### src/rtl/fifo_stream_out.sv
// Drains a synchronous FIFO into a packetised valid/ready stream through a
// 3-entry skid buffer that hides the FIFO's one-cycle read latency.
module fifo_stream_out #(
  parameter int unsigned WIDTH   = 32,
  parameter int unsigned PKT_LEN = 4,
  parameter int unsigned W_BEAT  = 2
) (
  input  logic             CLK,
  input  logic             RST_X,
  input  logic             F_EMPTY,
  input  logic [WIDTH-1:0] F_DOUT,
  output logic             F_DEQ,
  output logic [WIDTH-1:0] OUT_DATA,
  output logic             OUT_VALID,
  input  logic             OUT_READY,
  output logic             OUT_LAST
);

  localparam int unsigned DEPTH = 3;
  localparam int unsigned W_PTR = 2;
  localparam int unsigned W_OCC = 2;
  localparam int unsigned W_SUM = 3;

  logic [WIDTH-1:0]  mem_q [DEPTH];
  logic [W_OCC-1:0]  occ_q, occ_d;
  logic              pend_q, pend_d;
  logic [W_PTR-1:0]  head_q, head_d;
  logic [W_PTR-1:0]  tail_q, tail_d;
  logic [W_BEAT-1:0] beat_q, beat_d;

  logic [W_SUM-1:0]  occ_pend_c;
  logic              deq_c;
  logic              cap_c;
  logic              valid_c;
  logic              pop_c;
  logic              last_beat_c;

  function automatic logic [W_PTR-1:0] ptr_inc(input logic [W_PTR-1:0] p);
    return (p == W_PTR'(DEPTH - 1)) ? '0 : p + W_PTR'(1);
  endfunction

  // Request/accept decisions and next-state; DEQ never looks at OUT_READY.
  always_comb begin
    occ_pend_c  = W_SUM'(occ_q) + W_SUM'(pend_q);
    deq_c       = RST_X && !F_EMPTY && (occ_pend_c < W_SUM'(DEPTH));
    cap_c       = pend_q;
    valid_c     = (occ_q != '0);
    pop_c       = valid_c && OUT_READY;
    last_beat_c = (beat_q == W_BEAT'(PKT_LEN - 1));

    pend_d = deq_c;
    head_d = head_q;
    tail_d = tail_q;
    occ_d  = occ_q;
    beat_d = beat_q;

    if (cap_c) tail_d = ptr_inc(tail_q);
    if (pop_c) begin
      head_d = ptr_inc(head_q);
      beat_d = last_beat_c ? '0 : beat_q + W_BEAT'(1);
    end
    if (cap_c && !pop_c) occ_d = occ_q + W_OCC'(1);
    else if (!cap_c && pop_c) occ_d = occ_q - W_OCC'(1);
  end

  always_ff @(posedge CLK or negedge RST_X) begin
    if (!RST_X) begin
      occ_q  <= '0;
      pend_q <= 1'b0;
      head_q <= '0;
      tail_q <= '0;
      beat_q <= '0;
    end else begin
      occ_q  <= occ_d;
      pend_q <= pend_d;
      head_q <= head_d;
      tail_q <= tail_d;
      beat_q <= beat_d;
    end
  end

  // Payload storage carries no reset; occupancy alone qualifies it.
  always_ff @(posedge CLK) begin
    if (cap_c) mem_q[tail_q] <= F_DOUT;
  end

  assign F_DEQ     = deq_c;
  assign OUT_VALID = valid_c;
  assign OUT_DATA  = valid_c ? mem_q[head_q] : '0;
  assign OUT_LAST  = valid_c && last_beat_c;

  a_no_overflow: assert property (@(posedge CLK) disable iff (!RST_X)
    occ_pend_c <= W_SUM'(DEPTH));

endmodule

### config.mk
export PLATFORM = ihp-sg13g2
export DESIGN_NAME = fifo_stream_out
export DESIGN_NICKNAME = d
export VERILOG_FILES = /design/src/rtl/fifo_stream_out.sv
export SDC_FILE = /design/constraint.sdc
export NUM_CORES = 1
export LEC_CHECK = 0
export BUFFER_PORTS_ARGS = -buffer_cell sg13g2_buf_2
export CORE_MARGIN = 22
export CORE_UTILIZATION = 52
export DETAILED_ROUTE_END_ITERATION = 8
export GPL_TIMING_DRIVEN = 0
export PLACE_DENSITY = 0.87
export SETUP_SLACK_MARGIN = 0.15
export SYNTH_ARGS = -nofsm -noshare
export SYNTH_HDL_FRONTEND = slang
export SYNTH_SLANG_ARGS = --single-unit
### constraint.sdc
create_clock -name CLK -period 0.9 [get_ports CLK]
set_clock_uncertainty 0.05 [all_clocks]
set_input_delay 0.045 -clock CLK [delete_from_list [all_inputs] [get_ports CLK]]
set_output_delay 0.045 -clock CLK [all_outputs]
set_load 0.02 [all_outputs]
== Word-level counts from Yosys, hierarchy flattened ==
Memory sizes are Yosys's and may differ from the RTL's.
Cells that the tools add are included.

* Register bits after elaboration: 9
* Memory bits (writable): 96
* Input bits: 36
* Output and inout bits: 35
* Word-level logic and storage cells: 35
* Memories: 1

* Add/subtract/negate cells: 6
* Order comparisons: 1
* Equal/unequal tests: 3
* Muxes and demuxes: 8
* Reduce and logical (&&, ||, !) cells: 11

{| class="wikitable"
|+ Memory list
! name !! depth !! bits a word !! rd ports !! clocked after memory_dff !! write ports !! RTL line !! source
|-
| mem_q || 3 || 32 || 1 || 0 || 1 || 24 || <nowiki>logic [WIDTH-1:0] mem_q [DEPTH];</nowiki>
|}

{| class="wikitable"
|+ Operator list
! kind !! number
|-
| 32-bit two-way mux || 1
|-
| 2-bit two-way mux || 5
|-
| 2-bit by 1-bit adder with 2-bit output, second input constant || 4
|-
| 2-bit == test, second input constant || 3
|-
| 1-bit logical AND || 6
|-
| 2-bit nonzero test || 2
|-
| 2-bit by 1-bit adder with 3-bit output || 1
|-
| 1-bit logical NOT || 3
|-
| 3-bit by 2-bit less-than comparator with 1-bit output, second input constant || 1
|-
| 1-bit two-way mux || 2
|-
| 2-bit by 1-bit subtractor with 2-bit output, second input constant || 1
|}

== Logic depth before layout (Yosys ltp) ==
Gate-level depths: netlist of the first run.

* Depth after elaboration: 5
* Depth in mapped cells: 6

== Worst setup path after synthesis of the first run ==
OpenSTA, ideal clock, no wires.

* Path kind: register to register
* Start point: reg pend_q (netlist: cap_c)
* End point: mem mem_q[0][10]
* Setup time: 0.122 ns
* Arrival: 0.789 ns
* Required time: 0.728 ns
* Slack: -0.060 ns
* Stages on the path, launching flop included: 7
* Buffers on the path: 3
* Clock period less this slack: 0.960 ns
* Cell sequence: dfrbpq_1 buf_8 nor2b_2 nor2b_2 buf_8 buf_16 mux2_1

* Longest elaborated chain between the ends: 2

{| class="wikitable"
|+ RTL lines
! element !! RTL line !! source
|-
| start, declared || 26 || <nowiki>logic pend_q, pend_d;</nowiki>
|-
| start signal, assigned || 75 || <nowiki>pend_q <= pend_d;</nowiki>
|-
| 1-bit two-way mux || 84 || <nowiki>if (cap_c) mem_q[tail_q] <= F_DOUT;</nowiki>
|-
| 1-bit two-way mux (not written as such) || 84 ||
|-
| end, declared || 24 ||
|}

Every way passes these cells.

== Worst setup path after layout of the first run ==
* Start point: reg occ_q[0]
* End point: out OUT_DATA[11]

* Longest elaborated chain between the ends: 2

{| class="wikitable"
|+ RTL lines
! element !! RTL line !! source
|-
| start, declared || 25 || <nowiki>logic [W_OCC-1:0] occ_q, occ_d;</nowiki>
|-
| start signal, assigned || 68 || <nowiki>occ_q <= '0;</nowiki>
|-
| start signal, assigned || 74 || <nowiki>occ_q <= occ_d;</nowiki>
|-
| 2-bit nonzero test || 47 || <nowiki>valid_c = (occ_q != '0);</nowiki>
|-
| 32-bit two-way mux || 89 || <nowiki>assign OUT_DATA = valid_c ? mem_q[head_q] : '0;</nowiki>
|-
| end, declared || 13 || <nowiki>output logic [WIDTH-1:0] OUT_DATA,</nowiki>
|}

Every way passes these cells.

==> results.rst, run 1 <==
.. list-table::
   :header-rows: 1

   * - Metric
     - Value
   * - Status
     - complete, but fails checks
   * - Violated checks
     - negative hold slack, max-fanout violations, negative setup slack
   * - Taps Inserted
     - 0
   * - Register-to-register path setup slack
     - -350 ps
   * - Worst endpoint data arrival time
     - between 1000 and 1500 ps
   * - Relative area change from synthesis to final layout
     - 57.7%
   * - Unrepaired setup endpoints after global routing
     - yes
   * - NumNets Final
     - slightly above 700
   * - Most used DFF post-synth
     - sg13g2_dfrbpq_1
   * - Power, Total
     - between 20 and 25 mW
   * - Maximum vdd drop
     - 14700 uV
   * - Critical Path End
     - OUT_DATA[11]
   * - Antenna violations before repair
     - 0
   * - Synthesized cell area
     - 8900 um2
   * - Mean instance size in the synthesized netlist
     - 22.5 um2
   * - Insertion delay to the later sink of the worst-skew pair
     - 340 ps
   * - Number of cells on the worst reg-to-reg path
     - 8
   * - Worst-path cell chain
     - buf_8 -> or2_1 -> buf_8 -> buf_16 -> buf_16 -> buf_8 -> o21ai_1 -> a21oi_2 -> buf_8
   * - Metal3 wire length
     - ~10000 um
   * - LEAKAGE
     - ~360 nW
   * - ANT nets after route
     - 0
   * - Number of port buffers
     - 69
   * - Finished Core Util
     - 0.837
   * - I/O pin count
     - slightly above 70
   * - Number of distinct standard cells referenced by the synthesized netlist
     - 24
   * - Number of buffers inserted by hold repair at cts
     - 34
   * - Instance area at placement
     - 10700 um2
   * - Crit path launch
     - occ_q[0]
   * - Total wirelength of the detailed-routed design
     - 25500 um
   * - Area enclosed by the die boundary
     - 30600 um2
   * - Per-cell routed wire length
     - 37.4 um
   * - DR vias
     - 4283
   * - Half-perimeter wire length after detailed placement
     - 14000 um
   * - Layout Cell Area excl Fill
     - about 14000 um2
   * - Filler-free cell count of the finished design
     - roughly 680
   * - Measured slew at the worst slew-check pin
     - 215 ps
   * - Hold slack
     - -127 ps
   * - Crit Path Category
     - flop to output port
   * - Global-route wire length before repair
     - approximately 35000 um
   * - Core Footprint
     - about 17000 um2
   * - Iteration count of the initial detailed-routing pass
     - 4
   * - Final Max Slew Viols
     - 0
   * - Warnings, synthesis
     - 1
   * - Fraction of final layout cells sized beyond drive strength 1
     - 0.308
   * - Max-fanout violation count
     - 1
   * - CP Data Required Time
     - 810 ps
   * - Pin count of the biggest net entering global routing
     - 17
   * - Highest metal used
     - Metal5
   * - RD Place Congestion
     - 0.518
   * - Synthesized flop and latch total
     - 105
   * - Number of remaining DRC errors
     - 0
   * - Hold Fails Final Rpt
     - 1
   * - CTS Root Cell
     - sg13g2_buf_4
   * - Number of design-rule violations left by the first detailed-router iteration
     - 304
   * - Total of endpoints with negative setup slack in the final report
     - around 140
   * - Number of buffers and inverters on the critical path
     - 6
   * - Vias per inst
     - about 6.3
   * - Slowest stage cell, crit path
     - sg13g2_dfrbpq_1
   * - Overall routing resource usage
     - 0.104
   * - Initial core utilization
     - 0.531
   * - Top-area cell type share of the netlist area
     - 0.578
   * - Synth top area cells
     - sg13g2_dfrbpq_1 58%, sg13g2_mux2_1 20%, sg13g2_o21ai_1 6.9%
   * - Fin crit period
     - between 1000 and 1500 ps
   * - Die height
     - about 170 um
   * - Clock Path Buffers
     - 2
   * - Most used cell along the critical path
     - sg13g2_buf_8
   * - Levels on crit path
     - 9
   * - Cell Count Post-Placement
     - 589
   * - Largest driver fanout on the critical path
     - 4
   * - Top Family by Delay on Critical Path
     - buffers and inverters
   * - Setup ws final
     - -518 ps
   * - Remaining global-route overflow
     - 0
   * - ANT cells
     - 0
   * - CP startpoint kind
     - flop
   * - Capturing element type of the critical path
     - output port
   * - Most common library cell in the layout ignoring fill and taps
     - sg13g2_dfrbpq_1
   * - Site Rows
     - 34
   * - Number of CTS-inserted buffers
     - 17
   * - Share of the clock period used by the worst path
     - 1.58
   * - Highest-count cells in the layout ignoring fill and taps
     - 102 x sg13g2_dfrbpq_1, 97 x sg13g2_mux2_1, 96 x sg13g2_tiehi, 70 x sg13g2_buf_8, 68 x sg13g2_o21ai_1
   * - Areal power density over the cells
     - 1570 nW/um2
   * - Pre-CTS setup slack
     - -641 ps
   * - Sequential element share of the synthesized area
     - 0.578
   * - Relative slew slack
     - 0.914
   * - Largest stage delay, worst path
     - 200 ps
   * - Level count of the clock H-tree
     - 4
   * - CTS tree
     - done
   * - Number of cells produced by synthesis
     - 396
   * - Overall die width
     - between 150 and 200 um
   * - Clock slew at the register clock pins of the worst setup and hold paths
     - 40 ps
   * - Max-capacitance violation count
     - 0
   * - Via count of the first global-routing pass
     - 4337
   * - Post-route setup TNS
     - -40150 ps
   * - Critical register-to-register path endpoint
     - mem_q[0][31]
   * - Metal4 routed WL
     - between 2000 and 2500 um
   * - Worst min path class
     - input pin to flop
   * - Top cell type by total area after synthesis
     - sg13g2_dfrbpq_1
   * - Maximum clock frequency
     - 0.705 GHz
   * - Number of clock sinks seen by CTS
     - 105
   * - Number of fill cells
     - 463
   * - Wl on Metal2
     - 13200 um
   * - Startpoint of the worst-slack reg-to-reg timing path
     - cap_c
[cells by family after synthesis]
kind of cell | share of synthesized area
buffers and inverters | 0.0609
other | 0.000815
multiplexers | 0.198
flip-flops | 0.578
AND/OR/NAND/NOR | 0.0526
XOR/XNOR | 0.00489
AO/OA/AOI/OAI | 0.105
[synth_stat cells, types with 2 or more instances]
library cell	instances
sg13g2_a21oi_1	34
sg13g2_buf_1	7
sg13g2_buf_16	3
sg13g2_buf_2	10
sg13g2_buf_4	9
sg13g2_buf_8	5
sg13g2_dfrbpq_1	105
sg13g2_inv_1	3
sg13g2_mux2_1	97
sg13g2_nand2_1	3
sg13g2_nand2b_1	35
sg13g2_nand3_1	2
sg13g2_nor2b_2	2
sg13g2_nor3_1	2
sg13g2_o21ai_1	68
sg13g2_xnor2_1	3
[registers in the layout (all words and copies together), names as in the netlist]
signal / flops
tail_q: 2
head_q: 2
mem_q: 96
occ_q: 2
cap_c: 1
beat_q: 2
[how the worst min path moves through the flow]
stage	end	slack [ps]	cells after the start	startpoint
2_1_floorplan	beat_q[0]	90	0	RST_X
3_3_place_gp	cap_c	180	3	F_EMPTY
3_5_place_dp	head_q[1]	190	1	RST_X
4_1_cts	cap_c	-150	3	F_EMPTY
5_1_grt	cap_c	-150	3	F_EMPTY
6_report	cap_c	-130	3	F_EMPTY
[per-layer routing]
layer   track usage  vias up
Metal4      0.00681        8
Metal1            -     1948
Metal2        0.281     2090
Metal3        0.147      237
Metal5            0        -
[worst reg2reg max path, stage by stage, from the launching register on]
cell,delay (ps)
sg13g2_dfrbpq_1,200
sg13g2_buf_8,80
sg13g2_buf_16,70
sg13g2_nor2b_2,110
sg13g2_nor2b_2,160
sg13g2_buf_8,130
sg13g2_buf_16,80
sg13g2_buf_16,80
sg13g2_mux2_1,180
[timing repair]
action                                 4_1_cts  5_1_grt
setup endpoints to repair                  139      140
pin swaps                                   16        7
gates resized for setup                    155       36
setup buffers                               23       12
endpoints found under the hold margin      104        1
[final cells by class]
type,count,area (um2),share of cell area
Multi-Input combinational cell,253,3390,0.241
Clock inverter,7,38.1,0.00271
Buffer,34,927,0.0660
Timing Repair Buffer,167,3430,0.244
Sequential cell,105,5150,0.367
Tie cell,96,697,0.0496
Inverter,3,18.1,0.00129
Clock buffer,17,392,0.0279
[power by group]
| group | switching, mW | internal [mW] | total, mW |
|---|---|---|---|
| combinational | 3.77 | 5.35 | 9.12 |
| sequential | 0.986 | 9.41 | 10.4 |
| clock | 1.23 | 1.37 | 2.60 |
| total | 5.98 | 16.1 | 22.1 |
Power figures use the tool's default switching activity.
==> run 2: changes to the inputs <==
--- a/config.mk
+++ b/config.mk
@@ -9,6 +9,7 @@
 export CORE_MARGIN = 22
-export CORE_UTILIZATION = 52
+export CORE_UTILIZATION = 40
 export DETAILED_ROUTE_END_ITERATION = 8
 export GPL_TIMING_DRIVEN = 0
-export PLACE_DENSITY = 0.87
+export PLACE_DENSITY = 0.72
+export RECOVER_POWER = 25
 export SETUP_SLACK_MARGIN = 0.15
==> constraint.sdc (replaced) <==
create_clock -name CLK -period 0.9 [get_ports CLK]
set_clock_uncertainty 0.05 [all_clocks]
set_input_delay 0.18 -clock CLK [delete_from_list [all_inputs] [get_ports CLK]]
set_output_delay 0.18 -clock CLK [all_outputs]
set_load 0.02 [all_outputs]
==> results.rst, run 2 (same netlist as run 1, synthesis figures left out) <==
.. list-table::
   :header-rows: 1

   * - Metric
     - Value
   * - Startpoint of the worst-slack reg-to-reg timing path
     - cap_c
   * - Overall routing resource usage
     - 0.0744 (-0.0298)
   * - Core Footprint
     - 21900 um2 (+31%)
   * - Final Max Slew Viols
     - 0 (unchanged)
   * - Initial core utilization
     - 0.406 (-0.125)
   * - Global-route wire length before repair
     - 29800 um (-14%)
   * - Overall die width
     - 193 um (+10%)
   * - Per-cell routed wire length
     - 31.5 um (-16%)
   * - Largest stage delay, worst path
     - 180 ps (-20 ps)
   * - Max-fanout violation count
     - 1 (unchanged)
   * - Most common library cell in the layout ignoring fill and taps
     - sg13g2_dfrbpq_1
   * - NumNets Final
     - 678 (-4.9%)
   * - Number of stages on the worst hold path
     - 3 (unchanged)
   * - Number of clock sinks seen by CTS
     - 105 (unchanged)
   * - Most flops, register
     - mem_q
   * - Highest-count cells in the layout ignoring fill and taps
     - 102 x sg13g2_dfrbpq_1, 97 x sg13g2_mux2_1, 96 x sg13g2_tiehi, 68 x sg13g2_o21ai_1, 64 x sg13g2_buf_8
   * - Areal power density over the cells
     - 1670 nW/um2 (+5.9%)
   * - Critical register-to-register path endpoint
     - mem_q[0][18]
   * - Antenna violations before repair
     - 0 (unchanged)
   * - Remaining global-route overflow
     - 0 (unchanged)
   * - Worst min path class
     - input pin to flop
   * - Post-route setup TNS
     - -41990 ps (-1830 ps)
   * - DR vias
     - 3568 (-17%)
   * - Number of cells on the worst reg-to-reg path
     - 9 (+1)
   * - Level count of the clock H-tree
     - 4 (unchanged)
   * - Number of buffers and inverters on the critical path
     - 6 (unchanged)
   * - Iteration count of the initial detailed-routing pass
     - 4 (unchanged)
   * - Relative area change from synthesis to final layout
     - 55.5%
   * - Fraction of final layout cells sized beyond drive strength 1
     - 0.317 (+0.00893)
   * - Relative slew slack
     - 0.918 (+0.00359)
   * - Taps Inserted
     - 0 (unchanged)
   * - Violated checks
     - max-fanout violations, negative setup slack
   * - Capturing element type of the critical path
     - output port
   * - Crit Path Category
     - flop to output port
   * - Max-capacitance violation count
     - 0 (unchanged)
   * - CTS tree
     - done
   * - Status
     - complete, but fails checks
   * - LEAKAGE
     - 680 nW (+87%)
   * - CP Data Required Time
     - 670 ps (-140 ps)
   * - Half-perimeter wire length after detailed placement
     - 14400 um (+2.6%)
   * - Slowest stage cell, crit path
     - sg13g2_dfrbpq_2
   * - Maximum vdd drop
     - 34100 uV (+130%)
   * - Startpoint of the lowest-slack hold path
     - F_EMPTY
   * - Cell Count Post-Placement
     - 589 (unchanged)
   * - Hold Fails Final Rpt
     - 0 (-1)
   * - Top Family by Delay on Critical Path
     - buffers and inverters
   * - Unrepaired setup endpoints after global routing
     - yes
   * - Register-to-register path setup slack
     - -310 ps (+40 ps)
   * - Clock slew at the register clock pins of the worst setup and hold paths
     - 30 ps (about the same)
   * - CP startpoint kind
     - flop
   * - Flip-flop count of the largest register, all copies and words added
     - 96 (unchanged)
   * - RD Place Congestion
     - 0.501 (-3.3%)
   * - ANT nets after route
     - 0 (unchanged)
   * - Fin crit period
     - 1430 ps (+10.7 ps)
   * - Setup ws final
     - -529 ps (-10.7 ps)
   * - Die height
     - 193 um (+10%)
   * - Total wirelength of the detailed-routed design
     - 20400 um (-20%)
   * - CTS Root Cell
     - sg13g2_buf_8
   * - Number of remaining DRC errors
     - 0 (unchanged)
   * - Maximum clock frequency
     - 0.700 GHz (-0.75%)
   * - Hold slack
     - 34.1 ps (+161 ps)
   * - Pin count of the biggest net entering global routing
     - 17 (unchanged)
   * - Share of the clock period used by the worst path
     - 1.59 (+0.0119)
   * - I/O pin count
     - 71 (unchanged)
   * - Insertion delay to the later sink of the worst-skew pair
     - 300 ps (-40 ps)
   * - Via count of the first global-routing pass
     - 3881 (-11%)
   * - Area enclosed by the die boundary
     - 37300 um2 (+22%)
   * - Measured slew at the worst slew-check pin
     - 206 ps (-9.01 ps)
   * - Worst endpoint data arrival time
     - 1200 ps (-120 ps)
   * - Instance area at placement
     - 10800 um2 (+0.17%)
   * - Number of design-rule violations left by the first detailed-router iteration
     - 156 (-49%)
   * - ANT cells
     - 0 (unchanged)
   * - Power, Total
     - 23.1 mW (+4.4%)
   * - Number of CTS-inserted buffers
     - 17 (unchanged)
   * - Endpoint, Worst Hold
     - cap_c
   * - Site Rows
     - 39 (+15%)
   * - Filler-free cell count of the finished design
     - 647 (-5.1%)
   * - Total of endpoints with negative setup slack in the final report
     - 136 (-2.2%)
   * - Number of port buffers
     - 69 (unchanged)
   * - Layout Cell Area excl Fill
     - 13800 um2 (-1.4%)
   * - Vias per inst
     - 5.51 (-12%)
   * - Clock Path Buffers
     - 2 (unchanged)
   * - Worst-path cell chain
     - buf_8 -> or2_1 -> buf_8 -> buf_16 -> buf_16 -> buf_16 -> o21ai_1 -> a21oi_2 -> buf_8
   * - Largest driver fanout on the critical path
     - 8 (+4)
run 2: worst max path at each step:
stage	end	cells after the start	start
2_1_floorplan	mem_q[0][10]	6	cap_c
3_3_place_gp	OUT_DATA[8]	6	head_q[0]
3_5_place_dp	OUT_DATA[8]	9	occ_q[1]
4_1_cts	OUT_DATA[6]	9	occ_q[1]
5_1_grt	OUT_DATA[19]	9	occ_q[0]
6_report	OUT_DATA[21]	9	occ_q[1]
run 2: repair_timing:
action                     4_1_cts  5_1_grt
setup endpoints to repair      139      140
resized for setup              172       16
setup buffers                   28        4
hold buffers                     0        2
hold endpoints to repair         0        1
pin swaps                       11        8
run 2: per-layer routing:
| metal | vias up | global-route usage | wire length, um |
|---|---|---|---|
| Metal5 | - | 0 | 0 |
| Metal4 | 0 | 0 | 472 |
| Metal3 | 54 | 0.110 | 8370 |
| Metal2 | 1624 | 0.198 | 11500 |
| Metal1 | 1890 | - | - |
run 2: area by class of cell:
type                    count  area [um2]
clock buffers              17         749
flip-flops and latches    105        5150
fillers                   958        8090
multi-input cells         253        3390
plain buffers              34         965
tie cells                  96         697
clock inverters             7        38.1
inverters                   3        18.1
repair buffers            132        2840
run 2: where the power goes:
part	internal, mW	switching (mW)
clock	2.68	1.37
sequential	9.43	0.834
combinational	5.36	3.42
total	17.5	5.62
run 2: per-stage QoR:
step                setup slack (ps)  utilization
global route                    -612        0.631
finish                          -529        0.631
global placement                -258        0.481
CTS                             -547        0.621
floorplan                      -60.2            -
detailed placement              -733        0.490
run 2: worst min-delay path, cell delays in order:
cell and delay [ps]:
sg13g2_buf_2 50, sg13g2_nor2b_1 30, sg13g2_and2_2 90
==> run 3: changes to the inputs <==
- CTS_BUF_LIST: default -> sg13g2_buf_16
==> results.rst, run 3 (same netlist as run 1, synthesis figures left out) <==
.. list-table::
   :header-rows: 1

   * - Metric
     - Value
   * - Status
     - complete, but fails checks
   * - Violated checks
     - max-fanout violations, negative setup slack
   * - Worst endpoint data arrival time
     - 1120 ps (-80 ps)
   * - Capturing element type of the critical path
     - output port
   * - Unrepaired setup endpoints after global routing
     - yes
   * - Most common library cell in the layout ignoring fill and taps
     - sg13g2_dfrbpq_1
   * - Maximum vdd drop
     - 14800 uV (-57%)
   * - Largest stage delay, worst path
     - 180 ps (about the same)
   * - Total of endpoints with negative setup slack in the final report
     - 137 (+0.74%)
   * - Insertion delay to the later sink of the worst-skew pair
     - 210 ps (-90 ps)
   * - Die height
     - 193 um (unchanged)
   * - Register-to-register path setup slack
     - -270 ps (+40 ps)
   * - Number of remaining DRC errors
     - 0 (unchanged)
   * - Final Max Slew Viols
     - 0 (unchanged)
   * - CP startpoint kind
     - flop
   * - ANT nets after route
     - 0 (unchanged)
   * - Comb pwr share
     - 0.377 (-0.003)
   * - Critical Path End
     - OUT_DATA[8]
   * - Internal Dissipation
     - 17.5 mW (about the same)
   * - Crit path launch
     - occ_q[0]
   * - Hold slack
     - 120 ps (+86.0 ps)
   * - Global-route wire length before repair
     - 29500 um (-0.99%)
   * - Finished Core Util
     - 0.633 (+0.00132)
   * - Taps Inserted
     - 0 (unchanged)
   * - Layout Cell Area excl Fill
     - 13900 um2 (+0.21%)
   * - Number of buffers inserted by hold repair at cts
     - 0 (unchanged)
   * - Clock slew at the register clock pins of the worst setup and hold paths
     - 30 ps (about the same)
   * - Flip-flop count of the largest register, all copies and words added
     - 96 (unchanged)
   * - Hold Fails Final Rpt
     - 0 (unchanged)
   * - Net switching share of the total power
     - 0.242 (-0.00126)
   * - Per-cell routed wire length
     - 31.1 um (-1.4%)
   * - CTS tree
     - done
   * - Pre-CTS setup slack
     - -733 ps (unchanged)
   * - Area enclosed by the die boundary
     - 37300 um2 (unchanged)
   * - NumNets Final
     - 679 (+0.15%)
   * - Remaining global-route overflow
     - 0 (unchanged)
   * - Number of port buffers
     - 69 (unchanged)
   * - LEAKAGE
     - 680 nW (about the same)
   * - CP Data Required Time
     - 670 ps (about the same)
   * - Number of CTS-inserted buffers
     - 17 (unchanged)
   * - Number of design-rule violations left by the first detailed-router iteration
     - 171 (+9.6%)
   * - Number of clock sinks seen by CTS
     - 105 (unchanged)
   * - Highest-count cells in the layout ignoring fill and taps
     - 102 x sg13g2_dfrbpq_1, 97 x sg13g2_mux2_1, 96 x sg13g2_tiehi, 68 x sg13g2_o21ai_1, 63 x sg13g2_buf_8
   * - Worst-path cell chain
     - buf_8 -> or2_1 -> buf_8 -> buf_16 -> buf_16 -> buf_16 -> o21ai_1 -> a21oi_2 -> buf_8
   * - Clock Path Buffers
     - 2 (unchanged)
   * - Register share of total power
     - 0.445 (about the same)
   * - Number of cells on the worst reg-to-reg path
     - 8 (-1)
   * - Instance area at placement
     - 10800 um2 (unchanged)
   * - Net Switching
     - 5.59 mW (-0.65%)
   * - Clock share of power
     - 0.178 (+0.002)
   * - Number of buffers and inverters on the critical path
     - 6 (unchanged)
   * - Max-fanout violation count
     - 1 (unchanged)
   * - Fin crit period
     - 1350 ps (-74.3 ps)
   * - Fraction of final layout cells sized beyond drive strength 1
     - 0.324 (+0.00723)
   * - Cell Count Post-Placement
     - 589 (unchanged)
   * - Site Rows
     - 39 (unchanged)
   * - Via count of the first global-routing pass
     - 3910 (+0.75%)
   * - Measured slew at the worst slew-check pin
     - 218 ps (+11.9 ps)
   * - Overall die width
     - 193 um (unchanged)
   * - Vias per inst
     - 5.56 (+0.91%)
   * - Relative slew slack
     - 0.913 (-0.00476)
   * - Filler-free cell count of the finished design
     - 648 (+0.15%)
   * - Worst min path class
     - input pin to flop
   * - Initial core utilization
     - 0.406 (unchanged)
   * - ANT cells
     - 0 (unchanged)
   * - Areal power density over the cells
     - 1660 nW/um2 (-0.34%)
   * - CTS Root Cell
     - sg13g2_buf_16
   * - Share of the clock period used by the worst path
     - 1.51 (-0.0826)
   * - Largest driver fanout on the critical path
     - 8 (unchanged)
   * - Post-route setup TNS
     - -38210 ps (+3780 ps)
   * - Overall routing resource usage
     - 0.0732 (-0.00128)
   * - Relative area change from synthesis to final layout
     - 55.8%
   * - Setup ws final
     - -455 ps (+74.3 ps)
   * - Startpoint of the worst-slack reg-to-reg timing path
     - cap_c
   * - Level count of the clock H-tree
     - 4 (unchanged)
   * - Multi-input gate area
     - 3400 um2 (+0.37%)
   * - Max-capacitance violation count
     - 0 (unchanged)
   * - RD Place Congestion
     - 0.501 (unchanged)
   * - Most flops, register
     - mem_q
   * - Antenna violations before repair
     - 0 (unchanged)
   * - Top Family by Delay on Critical Path
     - buffers and inverters
   * - Crit Path Category
     - flop to output port
   * - Critical register-to-register path endpoint
     - mem_q[2][1]
   * - Power, Total
     - 23.1 mW (-0.14%)
   * - DR vias
     - 3606 (+1.1%)
   * - Maximum clock frequency
     - 0.738 GHz (+5.5%)
   * - Slowest stage cell, crit path
     - sg13g2_dfrbpq_1
   * - Seq. cell area
     - 5150 um2 (unchanged)
   * - Core Footprint
     - 21900 um2 (unchanged)
   * - Half-perimeter wire length after detailed placement
     - 14400 um (unchanged)
   * - Levels on crit path
     - 9 (unchanged)
   * - I/O pin count
     - 71 (unchanged)
   * - Iteration count of the initial detailed-routing pass
     - 4 (unchanged)
   * - Total wirelength of the detailed-routed design
     - 20100 um (-1.2%)
   * - Pin count of the biggest net entering global routing
     - 17 (unchanged)
   * - Number of fill cells
     - 948 (-1.0%)
## run 3: routing by layer
| layer | wire length (um) | up-vias | track usage |
|---|---|---|---|
| Metal5 | 0 | - | 0 |
| Metal4 | 283 | 0 | 0 |
| Metal3 | 8430 | 52 | 0.111 |
| Metal2 | 11400 | 1659 | 0.191 |
| Metal1 | - | 1895 | - |
## run 3: layout make-up
cell class,instances,area share
Buffer,34,0.0696
Clock buffer,17,0.0556
Clock inverter,7,0.00275
Inverter,3,0.00131
Multi-Input combinational cell,253,0.245
Sequential cell,105,0.371
Tie cell,96,0.0502
Timing Repair Buffer,133,0.204
## run 3: how the worst min path moves through the flow
stage,startpoint,to,cells past startpoint
finish,F_EMPTY,cap_c,3
CTS,RST_X,head_q[1],1
detailed placement,beat_q[1],beat_q[1],1
global placement,beat_q[1],beat_q[1],1
floorplan,beat_q[1],beat_q[1],1
global route,F_DOUT[23],mem_q[2][23],2
## run 3: power groups by stage
stage                     Sequential, mW  Combinational [mW]  Clock (mW)
final                               10.3                8.70        4.10
after global routing                10.4                9.26        4.28
after CTS                           10.2                8.48        4.14
after detailed placement            10.3                5.87           0
after global placement              10.2                5.55           0
after floorplan                     9.98                4.18           0
## run 3: what timing repair did
| action | CTS | global route |
|---|---|---|
| endpoints found under the setup margin | 139 | 140 |
| pin swaps | 11 | 7 |
| setup buffers | 28 | 7 |
| resized for setup | 174 | 20 |
| hold endpoints to repair | 0 | 0 |
## run 3: tightest hold or removal path, stage by stage
cell            delay [ps]
sg13g2_buf_2            50
sg13g2_nor2b_1          30
sg13g2_and2_2           90
